`config.mk`:
```
export PLATFORM = ihp-sg13g2
export DESIGN_NAME = riscv_hwloop_cfg_sequencer
export DESIGN_NICKNAME = d
export VERILOG_FILES = /design/src/rtl/riscv_hwloop_cfg_sequencer.sv
export SDC_FILE = /design/constraint.sdc
export NUM_CORES = 1
export LEC_CHECK = 0
export BUFFER_PORTS_ARGS = -buffer_cell sg13g2_buf_2
export CORE_MARGIN = 20
export CORE_UTILIZATION = 35
export DETAILED_ROUTE_END_ITERATION = 8
export GPL_TIMING_DRIVEN = 0
export PLACE_DENSITY = 0.63
export SLEW_MARGIN = 0
export SYNTH_ARGS = -nofsm -noshare
export SYNTH_HDL_FRONTEND = slang
export SYNTH_SLANG_ARGS = --single-unit
```
`constraint.sdc`:
```
create_clock -name clk -period 2.8 [get_ports clk]
set_clock_uncertainty 0.2 [all_clocks]
set_input_delay 0.56 -clock clk [delete_from_list [all_inputs] [get_ports clk]]
set_output_delay 0.56 -clock clk [all_outputs]
set_load 0.01 [all_outputs]
```
`src/rtl/riscv_hwloop_cfg_sequencer.sv`:
```
// Hardware-loop configuration sequencer.
// Holds the start/end/counter registers for both hardware loops, accepts
// configuration commands from ID, walks a SETUP through the single write
// port one field per cycle, and applies controller counter decrements.
module riscv_hwloop_cfg_sequencer #(
   parameter int N_REGS = 2,
   parameter int CNT_W  = 32
) (
   input  logic             clk,
   input  logic             rst_n,
   input  logic             cmd_valid_i,
   output logic             cmd_ready_o,
   input  logic [1:0]       cmd_op_i,
   input  logic             cmd_idx_i,
   input  logic [31:0]      cmd_start_i,
   input  logic [31:0]      cmd_end_i,
   input  logic [CNT_W-1:0] cmd_cnt_i,
   input  logic [1:0]       hwlp_dec_cnt_i,
   input  logic             flush_i,
   output logic [31:0]      hwlp_start_addr_0_o,
   output logic [31:0]      hwlp_end_addr_0_o,
   output logic [CNT_W-1:0] hwlp_counter_0_o,
   output logic [31:0]      hwlp_start_addr_1_o,
   output logic [31:0]      hwlp_end_addr_1_o,
   output logic [CNT_W-1:0] hwlp_counter_1_o,
   output logic             busy_o,
   output logic             err_o
);

   localparam logic [1:0] OP_START = 2'b00;
   localparam logic [1:0] OP_END   = 2'b01;
   localparam logic [1:0] OP_COUNT = 2'b10;
   localparam logic [1:0] OP_SETUP = 2'b11;

   typedef enum logic [1:0] {
      IDLE   = 2'b00,
      WR_END = 2'b01,
      WR_CNT = 2'b10
   } state_t;

   state_t           state_q;
   logic [31:0]      start_q [N_REGS];
   logic [31:0]      end_q   [N_REGS];
   logic [CNT_W-1:0] cnt_q   [N_REGS];
   logic             hold_idx_q;
   logic [31:0]      hold_end_q;
   logic [CNT_W-1:0] hold_cnt_q;
   logic             err_q;
   logic             accept;
   logic             setup_bad;

   assign cmd_ready_o = (state_q == IDLE) & ~flush_i;
   assign accept      = cmd_valid_i & cmd_ready_o;
   assign setup_bad   = (cmd_end_i <= cmd_start_i) || (cmd_cnt_i == '0);
   assign busy_o      = (state_q != IDLE);
   assign err_o       = err_q;

   assign hwlp_start_addr_0_o = start_q[0];
   assign hwlp_end_addr_0_o   = end_q[0];
   assign hwlp_counter_0_o    = cnt_q[0];
   assign hwlp_start_addr_1_o = start_q[1];
   assign hwlp_end_addr_1_o   = end_q[1];
   assign hwlp_counter_1_o    = cnt_q[1];

   // Register update: flush first, then saturating decrements, then any
   // command/sequencer write, which lands last so it overrides a decrement
   // of the same counter.
   always_ff @(posedge clk or negedge rst_n) begin
      if (!rst_n) begin
         state_q    <= IDLE;
         hold_idx_q <= 1'b0;
         hold_end_q <= '0;
         hold_cnt_q <= '0;
         err_q      <= 1'b0;
         for (int i = 0; i < N_REGS; i++) begin
            start_q[i] <= '0;
            end_q[i]   <= '0;
            cnt_q[i]   <= '0;
         end
      end else if (flush_i) begin
         state_q <= IDLE;
         err_q   <= 1'b0;
         for (int i = 0; i < N_REGS; i++) begin
            cnt_q[i] <= '0;
         end
      end else begin
         err_q <= 1'b0;
         for (int i = 0; i < N_REGS; i++) begin
            if (hwlp_dec_cnt_i[i] && (cnt_q[i] != '0)) begin
               cnt_q[i] <= cnt_q[i] - CNT_W'(1);
            end
         end
         case (state_q)
            IDLE: begin
               if (accept) begin
                  case (cmd_op_i)
                     OP_START: start_q[cmd_idx_i] <= cmd_start_i;
                     OP_END:   end_q[cmd_idx_i]   <= cmd_end_i;
                     OP_COUNT: cnt_q[cmd_idx_i]   <= cmd_cnt_i;
                     OP_SETUP: begin
                        if (setup_bad) begin
                           err_q <= 1'b1;
                        end else begin
                           start_q[cmd_idx_i] <= cmd_start_i;
                           hold_idx_q         <= cmd_idx_i;
                           hold_end_q         <= cmd_end_i;
                           hold_cnt_q         <= cmd_cnt_i;
                           state_q            <= WR_END;
                        end
                     end
                     default: ;
                  endcase
               end
            end
            WR_END: begin
               end_q[hold_idx_q] <= hold_end_q;
               state_q           <= WR_CNT;
            end
            WR_CNT: begin
               cnt_q[hold_idx_q] <= hold_cnt_q;
               state_q           <= IDLE;
            end
            default: state_q <= IDLE;
         endcase
      end
   end

endmodule

```
# ---- Word level (Yosys, flattened, before mapping)
# Index checks and enable logic that the tools add are counted.
# Widths: inputs -> output; s select.
dict set report classes {
  order_cmp 5
  muxes 32
  n_reduce_logical 17
  n_eq_ne 11
  addsub 2
  n_bitwise 6
  n_div 0
  n_mul 0
  shifts 0
}
# operator n
set op_table {}
lappend op_table {{$mux 64} 6}
lappend op_table {{$pmux 64 s2} 3}
lappend op_table {{$bwmux 64} 5}
lappend op_table {{$mux 32} 6}
lappend op_table {{$demux 32 s1} 2}
lappend op_table {{$reduce_bool 32->1} 2}
lappend op_table {{$sub 32x1->32 const B} 2}
lappend op_table {{$le 32x32->1} 1}
lappend op_table {{$logic_not 32->1} 1}
lappend op_table {{$reduce_and 5->1} 2}
lappend op_table {{$mux 2} 4}
lappend op_table {{$eq 2x2->1 const B} 3}
lappend op_table {{$ne 3x3->1 const B} 2}
lappend op_table {{$reduce_bool 2->1} 3}
lappend op_table {{$mux 1} 5}
lappend op_table {{$eq 2x1->1 const B} 2}
lappend op_table {{$ge 2x2->1 const B} 2}
lappend op_table {{$logic_and 1x1->1} 4}
lappend op_table {{$logic_not 2->1} 2}
lappend op_table {{$lt 2x1->1 const B} 2}
lappend op_table {{$ne 2x2->1 const B} 2}
lappend op_table {{$not 1->2} 2}
lappend op_table {{$pmux 2 s2} 1}
lappend op_table {{$reduce_and 4->1} 1}
lappend op_table {{other kinds (6)} 8}
dict set report totals {
  ff_bits 260
  ramBits 0
  input_bits 105
  latch_bits 0
  rom_bits 0
  n_memories 0
  output_inout_bits 195
}

# ---- Logic depth before layout (Yosys ltp)
# Gate-level depths: netlist of the first run.
dict set report depth {
  word_depth 10
  ltp_mapped 12
  ltp_nobuf 9
}

# ---- Worst setup path before layout of the first run
# No wires, ideal clock.
dict set report synth_timing {
  path_type {input -> register}
  startpoint {input cmd_end_i[26]}
  endpoint {register start_q (netlist bit hwlp_start_addr_1_o[3])}
  path_buffers 3
  arrival_time_ps 1881
  slack_ps 597
  t_required_ps 2478
  stages 11
  path_cell_list {buf_8 -> nor2b_1 -> or4_1 -> nor4_2 -> and4_1 -> a21oi_2 -> and3_1 -> a22oi_1 -> buf_4 -> buf_8 -> mux2_1}
}
dict set report synth_between {
  elab_chain_len 4
}
# item line_no
set synth_rtl {}
lappend synth_rtl {{start, declared} 16} ;# input logic [31:0] cmd_end_i,
lappend synth_rtl {{$le 32x32->1} 54} ;# assign setup_bad = (cmd_end_i <= cmd_start_i) || (cmd_cnt_i == '0);
lappend synth_rtl {{$logic_or 1x1->1} 54}
lappend synth_rtl {{$ne 2x2->1 (no source line)} -}
lappend synth_rtl {{$reduce_and 5->1 (no source line)} -}
lappend synth_rtl {{end signal, assigned by index} 97} ;# OP_START: start_q[cmd_idx_i] <= cmd_start_i;
lappend synth_rtl {{end signal, assigned by index} 104} ;# start_q[cmd_idx_i] <= cmd_start_i;
lappend synth_rtl {{end, declared} 42} ;# logic [31:0] start_q [N_REGS];
# Every way passes these cells.
# A chain may end at the register's enable or synchronous reset.

# ---- Worst setup path after layout of the first run
dict set report layout_timing {
  startpoint {input cmd_end_i[18]}
  endpoint {register hold_end_q[7]}
}
dict set report layout_between {
  elab_chain_len 4
}
# item line_no
set layout_rtl {}
lappend layout_rtl {{$le 32x32->1} 54}
lappend layout_rtl {{$logic_or 1x1->1} 54}
lappend layout_rtl {{$not 1->1 (no source line)} -}
lappend layout_rtl {{$reduce_and 5->1 (no source line)} -}
lappend layout_rtl {{end signal, assigned} 106} ;# hold_end_q <= cmd_end_i;
lappend layout_rtl {{end, declared} 46} ;# logic [31:0] hold_end_q;
# Every way passes these cells.

==> out/qor.csv, run 1 <==
metric,value,unit
status,"finished, final reports clean",
Flop pwr share,50.5,%
synthesis-to-layout area growth,22.30,%
Die Wd,305.4,um
vias per cell,6.901,
"Req. time, crit path",2780,ps
RSZ-0062 raised after global routing,false,
Root Driver,buf_8,
reg2reg setup slack,310,ps
GRT Total Usage,10.07,%
DR iter-0 viols,733,
worst setup path class,in -> reg,
WL Metal4,3244,um
Cells after Synth,1344,
max-fanout violation count,0,
top cell type's share of synthesized area,51.68,%
total gr overflow,0,
ys flop type,dfrbpq_1,
net switching power,3.635,mW
endpoints failing setup,0,
fin crit period,2623,ps
R2R depth,13,
Synth area leaders,"dfrbpq_1, mux2_1, o21ai_1, a22oi_1, nand2_1",
CTS max path bufs,3,
hold crit path type,reg -> reg,
Routed WL,73950,um
synthesized cell area,24650,um^2
Peak VDD IR,7.219,mV
syn avg cell area,18.34,um^2
"Reg clk slew, reported paths",20,ps
"Core Util, Final",43.63,%
share of layout cells above drive strength 1,21.64,%
fill cell total of the finished layout,4070,
Antenna Cells,0,
CP max FO,8,
Post-CTS Hold Fix Bufs,0,
final period utilization,93.66,%
placed cells,1745,
worst-margin pin slew,578.0,ps
Die ar.,93270,um^2
H-tree depth,3,
TritonCTS clock tree,built,
maximum clock frequency,381.3,MHz
hold path cells,2,
Initial Utilization,35.67,%
vias in the first global route,12860,
reg2reg end,hwlp_counter_1_o[18]$_DFF_PN0_,
Comb pwr share,24.6,%
dominant cell by count in the synthesized netlist,dfrbpq_1,
post-synthesis sequential area ratio,51.68,%
I/O Buffers,285,
worst flop-to-flop path startpoint,state_q[0]$_DFFE_PN0P_,
sink of the worst hold path,hwlp_end_addr_0_o[28]$_DFFE_PN0P_,
Pre-Repair DR Iteration Count,4,
Metal3 WL,34600,um
clock sink total,260,
CTS buffer count,42,
Synth Warn #,1,
crit start category,primary input,
WL per Instance,41.13,um
total core area,69110,um^2
Die Y,305.4,um
Netlist cell types,37,
relative slew slack,76.95,%
dpl hpwl,60240,um
syn_nets,1449,
leakage,2650,nW
n_taps,0,
Fin. Hold Viols,0,
Final nets,1897,
Clock power frac,24.9,%
Final GP Congestion,0.5951,
Worst-Skew Late Latency,320,ps
first-pass GRT wire length,105400,um
post-synthesis sequential element count,260,
CP Data Arrival Time,2600,ps
Worst Setup End Kind,flop,
fin. max-slew vios,0,
Sw Ratio,25.88,%
PD cells,465.8,nW/um^2
Hold Crit Start,hwlp_end_addr_0_o[28]$_DFFE_PN0P_,
DRC,0,
initial antenna violation count,0,
largest net degree at the start of global routing,9,
Final Non-Filler Cells,1798,
Metal2 WL,35950,um
worst hold slack,80.32,ps
"area leader, netlist",dfrbpq_1,
num ports,300,
Final ANT Viol Nets,0,
DR vias,12410,
"top cells by count, synth","dfrbpq_1, o21ai_1, mux2_1, a22oi_1, nand2_1",
internal power,10.41,mW
Max-cap violations,0,
row count,69,
[cells in the final DEF, fill, tap and decap left out, types with 2 or more instances in the layout]
master / n
a21o_1: 15
a21oi_1: 58
a21oi_2: 2
a221oi_1: 29
a22oi_1: 116
and2_1: 21
and3_1: 5
and4_1: 6
buf_1: 188
buf_16: 45
buf_2: 302
buf_4: 6
buf_8: 17
dfrbpq_1: 260
inv_1: 37
mux2_1: 136
nand2_1: 113
nand2_2: 3
nand2b_1: 43
nand2b_2: 2
nand3_1: 16
nand3b_1: 7
nand4_1: 9
nor2_1: 45
nor2b_1: 25
nor3_1: 25
nor3_2: 2
nor4_1: 25
nor4_2: 7
o21ai_1: 146
or2_1: 12
or3_1: 9
or4_1: 10
xnor2_1: 32
xor2_1: 21
[cells by family (layout without fill, tap and decap cells)]
logic type	after synthesis	count (layout)	share of synthesized area (%)
muxes	136	136	10.01
and+or+nand+nor	387	387	14.51
buffers and inverters	142	596	5.469
DFF	260	260	51.68
xor gates and xnor gates	53	53	3.121
AOI/OAI and AO/OA	366	366	15.21
[sequential cells by signal, indices dropped and copies added, names as in the netlist]
name	count
hold_cnt_q	32
hold_end_q	32
hwlp_counter_0_o	32
hwlp_counter_1_o	32
hwlp_end_addr_0_o	32
hwlp_end_addr_1_o	32
hwlp_start_addr_0_o	32
hwlp_start_addr_1_o	32
state_q	2
err_o	1
hold_idx_q	1
[cell type report]
type | count | area (um^2) | share of cell area [%]
Inverter | 37 | 201.4 | 0.6680
Multi-Input combinational cell | 942 | 10570 | 35.05
Clock buffer | 49 | 2027 | 6.722
Buffer | 105 | 1147 | 3.803
Sequential cell | 260 | 12740 | 42.25
Clock inverter | 1 | 10.89 | 0.03611
Timing Repair Buffer | 404 | 3460 | 11.48
[metrics by stage]
step / setup WS (ps) / total power [mW] / instance area, um^2 / setup TNS [ps]
finish: 177.4 / 14.05 / 30150 / 0
global placement: -1465 / 10.49 / 27240 / -352100
detailed placement: -622.1 / 10.55 / 28080 / -25740
CTS: 5.167 / 14.05 / 30120 / 0
floorplan: 596.9 / 9.033 / 24650 / 0
global route: 30.49 / 14.59 / 30150 / 0
[metal layers]
metal   up-vias  track usage (%)  share of wire (%)
Metal1     5969                -                  -
Metal2     5966            23.58                 49
Metal3      458            16.84                 47
Metal4       15           0.5206                4.4
Metal5        -          0.04030               0.21
[what timing repair did]
| item | in CTS | in global routing |
|---|---|---|
| setup buffers | 0 | 3 |
| pin swaps | 1 | 2 |
| gates resized for setup | 2 | 1 |
| gates cloned | 0 | 0 |
| setup endpoints to repair | 32 | 32 |
[power groups by stage]
stage | combinational (mW) | sequential, mW | clock (mW)
after floorplan | 1.93 | 7.11 | 0
after global placement | 3.35 | 7.14 | 0
after detailed placement | 3.44 | 7.11 | 0
after CTS | 3.45 | 7.08 | 3.51
after global routing | 3.76 | 7.18 | 3.65
final | 3.45 | 7.09 | 3.50
[worst max path at each step]
stage,slack (ps),cells past startpoint,end,startpoint
after floorplan,600,11,hwlp_start_addr_1_o[3]$_DFFE_PN0P_,cmd_end_i[26]
after global placement,-1470,1,hwlp_counter_1_o[0]$_DFF_PN0_,rst_n
after detailed placement,-620,14,hold_cnt_q[30]$_DFFE_PN0P_,cmd_start_i[23]
after CTS,5,14,hold_end_q[7]$_DFFE_PN0P_,cmd_end_i[20]
after global routing,30,14,hold_end_q[3]$_DFFE_PN0P_,cmd_end_i[20]
final,180,13,hold_end_q[7]$_DFFE_PN0P_,cmd_end_i[18]
[critical path: stages]
cell and delay, ps:
buf_2 90, xor2_1 120, or4_1 210, nor3_1 200, and4_1 270, a21oi_2 100, nand3_1 60, buf_4 130
buf_16 80, buf_4 190, buf_16 120, buf_1 240, mux2_1 220
(Power assumes the default switching activity.)
==> run 2: changes to the inputs <==
--- a/config.mk
+++ b/config.mk
@@ -5,6 +5,8 @@
 export SDC_FILE = /design/constraint.sdc
 export NUM_CORES = 1
 export LEC_CHECK = 0
+export ABC_AREA = 1
+export ABC_CLOCK_PERIOD_IN_PS = 2800
 export BUFFER_PORTS_ARGS = -buffer_cell sg13g2_buf_2
 export CORE_MARGIN = 20
 export CORE_UTILIZATION = 35
==> run 2 against run 1 <==
Effect of this change:
- sequential power decreased by 2%
- critical endpoint is now hwlp_counter_1_o[10]$_DFF_PN0_
- sequential cell count unchanged
- critical path depth increased by 5
- wire length increased by 18%
- clock power about the same
==> out/qor.csv, run 2 <==
metric,value,unit
Final ANT Viol Nets,0,
pre-CTS WS,-336.3,ps
synthesis-to-layout area growth,22.52,%
"most common cell after layout, fill and taps aside",nand2_1,
top cell type's share of synthesized area,48.69,%
DR iter-0 viols,1183,
n_taps,0,
max-fanout violation count,0,
simple logic cell fraction of the synthesized area,25.55,%
PD cells,443.5,nW/um^2
Die Wd,313.4,um
Compound-Gate Fraction of Synth Area,16.56,%
DR vias,15420,
final worst setup slack,143.8,ps
I/O Buffers,298,
Synth Warn #,1,
worst hold slack,84.58,ps
CTS max path bufs,3,
"Design Area, Final",32060,um^2
CTS buffer count,42,
area occupied by multi-input gates,11440,um^2
Metal3 WL,39960,um
"top cells by count, synth","nand2_1, dfrbpq_1, o21ai_1, inv_1, nor2_1",
Final nets,2426,
top sig layer,Metal5,
Root Driver,buf_8,
final period utilization,94.86,%
total core area,73300,um^2
vias per cell,6.624,
GRT Total Usage,11.24,%
row count,71,
Worst-Skew Late Latency,320,ps
crit start category,flop,
worst flop-to-flop path startpoint,state_q[0]$_DFFE_PN0P_,
Cells after Synth,1822,
total gr overflow,0,
Die Y,313.4,um
multiplexer share of the synthesized area,0.7629,%
Hold Crit Start,hwlp_end_addr_0_o[24]$_DFFE_PN0P_,
post-synthesis xor/xnor area fraction,0.8323,%
clock sink total,260,
fin crit period,2656,ps
fin. max-slew vios,0,
Routed WL,86980,um
endpoints failing setup,0,
Metal2 WL,40630,um
dpl hpwl,71740,um
Synth area leaders,"dfrbpq_1, nand2_1, o21ai_1, a21oi_1, a22oi_1",
post-synthesis sequential element count,260,
relative slew slack,83.26,%
TritonCTS clock tree,built,
post-synthesis sequential area ratio,48.69,%
Fin. Hold Viols,0,
Antenna Cells,0,
ys flop type,dfrbpq_1,
status,"finished, final reports clean",
final total power,14.22,mW
Max-cap violations,0,
Post-CTS Hold Fix Bufs,0,
DRC,0,
"area leader, netlist",dfrbpq_1,
Pre-Repair DR Iteration Count,5,
H-tree depth,3,
CP Data Arrival Time,2650,ps
worst-margin pin slew,419.7,ps
hold crit path type,reg -> reg,
RSZ-0062 raised after global routing,false,
largest family of logic cells by synthesized area,simple AND/OR/NAND/NOR gates,
dominant cell by count in the synthesized netlist,nand2_1,
R2R depth,18,
Peak VDD IR,19.42,mV
Final GP Congestion,0.5846,
Die ar.,98230,um^2
hold path cells,2,
"Req. time, crit path",2790,ps
vias in the first global route,15420,
Worst Setup SP,state_q[0]$_DFFE_PN0P_,
Worst Setup End Kind,flop,
WL per Instance,37.38,um
leakage,2744,nW
"Reg clk slew, reported paths",30,ps
Netlist cell types,35,
most frequent cells in the layout,"nand2_1, buf_2, dfrbpq_1",
syn_nets,1927,
first-pass GRT wire length,123100,um
register area,12740,um^2
worst setup path class,reg -> reg,
Initial Utilization,35.69,%
fill cell total of the finished layout,4565,
placed inst area,30010,um^2
setup TNS,0,ps
Post-CTS Setup Inserts,0,
maximum clock frequency,376.5,MHz
syn avg cell area,14.36,um^2
synthesized cell area,26160,um^2
initial antenna violation count,0,
num ports,300,
WL Metal4,6290,um
largest net degree at the start of global routing,9,
share of layout cells above drive strength 1,18.95,%
CP max FO,8,
==> run 2: what timing repair did <==
action | in CTS | in global routing
endpoints found under the setup margin | 1 | 62
gates resized for setup | 1 | 5
pin swaps | 0 | 0
cloned | 0 | 0
==> run 2: stage by stage <==
stage	utilization, %	cells
floorplan	-	1822
global placement	39.38	2120
detailed placement	40.94	2277
CTS	43.72	2327
global route	43.73	2327
finish	43.73	2327
==> run 2: power by group <==
group	internal [mW]	switching [mW]
Clock	2.31	1.22
Combinational	1.47	2.30
Sequential	6.39	0.534
Total	10.2	4.05
==> run 2: cells by family (layout without fill, tap and decap cells) <==
family,Yosys count,after routing
XOR/XNOR,15,15
buffers and inverters,276,781
flip-flops,260,260
AND/OR/NAND/NOR,810,810
multiplexers,11,11
AO/OA/AOI/OAI,450,450
==> run 2: final cells by class <==
| type | instances | area share, % |
|---|---|---|
| Clock buffer | 49 | 6.322 |
| Inverter | 162 | 2.819 |
| Multi-Input combinational cell | 1286 | 35.69 |
| Timing Repair Buffer | 455 | 12.02 |
| Clock inverter | 1 | 0.03396 |
| Buffer | 114 | 3.385 |
| Sequential cell | 260 | 39.73 |
==> run 2: routing by layer <==
layer,track usage (%),vias to the layer above
Metal4,1.217,18
Metal3,18.48,667
Metal2,26.12,7349
Metal5,0,-
Metal1,-,7381
==> run 2: path summary, 6_finish.rpt <==
kind                                                      to  slack (ps)
setup / recovery              hwlp_counter_1_o[10]$_DFF_PN0_         140
hold / removal             hwlp_end_addr_0_o[24]$_DFFE_PN0P_          80
max in group asynchronous   hwlp_end_addr_0_o[5]$_DFFE_PN0P_         860
setup reg to reg              hwlp_counter_1_o[10]$_DFF_PN0_         140
min in group asynchronous         hold_cnt_q[11]$_DFFE_PN0P_         700
hold reg to reg            hwlp_end_addr_0_o[24]$_DFFE_PN0P_          80
==> run 2: critical path: stages, from the launching register on <==
cell and delay (ps):
dfrbpq_1 210, nor2_2 170, inv_2 90, nor2_2 80, nand2_2 130, inv_2 70
nand2_1 60, buf_4 100, buf_1 190, inv_2 160, nor2_1 60, buf_4 90
buf_1 200, inv_4 90, buf_4 120, buf_1 210, nand2b_1 100, a22oi_1 100
a21oi_1 80
==> run 3: changes to the inputs <==
--- a/config.mk
+++ b/config.mk
@@ -5,7 +5,6 @@
 export SDC_FILE = /design/constraint.sdc
 export NUM_CORES = 1
 export LEC_CHECK = 0
-export ABC_AREA = 1
 export ABC_CLOCK_PERIOD_IN_PS = 2800
 export BUFFER_PORTS_ARGS = -buffer_cell sg13g2_buf_2
 export CORE_MARGIN = 20
@@ -13,6 +12,7 @@
 export DETAILED_ROUTE_END_ITERATION = 8
 export GPL_TIMING_DRIVEN = 0
 export PLACE_DENSITY = 0.63
+export SKIP_CTS_REPAIR_TIMING = 1
 export SLEW_MARGIN = 0
 export SYNTH_ARGS = -nofsm -noshare
 export SYNTH_HDL_FRONTEND = slang
==> run 3 against run 2 <==
Effect of this change:
- worst setup slack better by 35 ps
- combinational power fell by 8.5%
- largest power group unchanged
- final area is 5.9% lower
- largest cell class unchanged
- critical path depth is 5 lower
==> out/qor.csv, run 3 (same netlist as run 1, synthesis figures left out) <==
metric,value,unit
status,"finished, final reports clean",
Peak VDD IR,7.219,mV
TritonCTS clock tree,built,
I/O Buffers,285,
CP peak stage delay,270,ps
synthesis-to-layout area growth,22.30,%
Die Y,305.4,um
maximum clock frequency,381.4,MHz
Antenna Cells,0,
worst hold slack,80.32,ps
vias in the first global route,12860,
worst path bufs/invs,6,
final period utilization,93.63,%
Final GP Congestion,0.5951,
DR vias,12410,
Worst Setup End Kind,flop,
Routed WL,73960,um
GRT Total Usage,10.07,%
Initial Utilization,35.67,%
H-tree depth,3,
CP max FO,8,
CP Data Arrival Time,2600,ps
Root Driver,buf_8,
crit start category,primary input,
CTS max path bufs,3,
total core area,69110,um^2
Die ar.,93270,um^2
Die Wd,305.4,um
DR iter-0 viols,733,
endpoints failing setup,0,
"Reg clk slew, reported paths",20,ps
final worst setup slack,178.4,ps
fill cell total of the finished layout,4070,
Worst-Skew Late Latency,320,ps
"most common cell after layout, fill and taps aside",buf_2,
leakage,2650,nW
Fin. Hold Viols,0,
"Req. time, crit path",2780,ps
largest net degree at the start of global routing,9,
clock sink total,260,
hold crit path type,reg -> reg,
CTS buffer count,42,
first-pass GRT wire length,105400,um
dpl hpwl,60240,um
"Design Area, Final",30150,um^2
vias per cell,6.900,
Pre-Repair DR Iteration Count,4,
RSZ-0062 raised after global routing,false,
pre-CTS WS,-622.1,ps
most frequent cells in the layout,"buf_2, dfrbpq_1, buf_1",
worst-margin pin slew,577.8,ps
CP Cell Sequence,"buf_2, xor2_1, or4_1, nor3_1, and4_1, a21oi_2, nand3_1, buf_4, buf_16, buf_4, buf_16, buf_1, mux2_1",
CP top delay family,buffers and inverters,
num ports,300,
CP max stage cell,and4_1,
fin crit period,2622,ps
worst setup path class,in -> reg,
max-fanout violation count,0,
DRC,0,
Final ANT Viol Nets,0,
Final nets,1897,
WL per Instance,41.13,um
n_taps,0,
fin. max-slew vios,0,
initial antenna violation count,0,
Max-cap violations,0,
placed inst area,28080,um^2
relative slew slack,76.96,%
share of layout cells above drive strength 1,21.64,%
PD cells,465.8,nW/um^2
total gr overflow,0,
row count,69,
final total power,14.05,mW
## run 3: path summary, 6_finish.rpt
path	from	endpoint	slack, ps	cells after the start
max in group asynchronous	rst_n	hwlp_end_addr_0_o[27]$_DFFE_PN0P_	830	6
worst min-delay path	hwlp_end_addr_0_o[28]$_DFFE_PN0P_	hwlp_end_addr_0_o[28]$_DFFE_PN0P_	80	2
min in group asynchronous	rst_n	hwlp_counter_0_o[6]$_DFF_PN0_	750	3
worst max-delay path	cmd_end_i[18]	hold_end_q[7]$_DFFE_PN0P_	180	13
worst min register to register	hwlp_end_addr_0_o[28]$_DFFE_PN0P_	hwlp_end_addr_0_o[28]$_DFFE_PN0P_	80	2
worst max register to register	state_q[0]$_DFFE_PN0P_	hwlp_counter_1_o[18]$_DFF_PN0_	310	13
## run 3: metrics by stage
stage               util (%)  std cells  TNS [ps]
floorplan                  -       1344         0
finish                 43.63       1798         0
global route           43.63       1798         0
CTS                    43.58       1795     -7564
global placement       39.41       1629   -352100
detailed placement     40.63       1745    -25740
## run 3: per-layer routing
metal | track usage, % | routed length, um | up-vias
Metal5 | 0.04030 | 153 | -
Metal4 | 0.5206 | 3248 | 15
Metal3 | 16.84 | 34600 | 459
Metal2 | 23.58 | 35950 | 5964
Metal1 | - | - | 5969
## run 3: power breakdown
| part | internal, mW | switching [mW] |
|---|---|---|
| Combinational | 1.61 | 1.85 |
| Sequential | 6.49 | 0.599 |
| Clock | 2.31 | 1.19 |
| Total | 10.4 | 3.63 |
## run 3: layout make-up
class / count / area [um^2] / area share, %
sequential: 260 / 12740 / 42.25
clock inverter: 1 / 10.89 / 0.03611
clock buffer: 49 / 2027 / 6.722
multi-input combinational: 942 / 10570 / 35.05
buffer: 105 / 1147 / 3.803
inverter: 37 / 201.4 / 0.6680
timing repair buffer: 404 / 3460 / 11.48
## run 3: worst min-delay path, delay by kind of cell (launching register included)
family	cells	cell delay [ps]
AOI/OAI and AO/OA	1	40
DFF	1	170
and+or+nand+nor	1	40
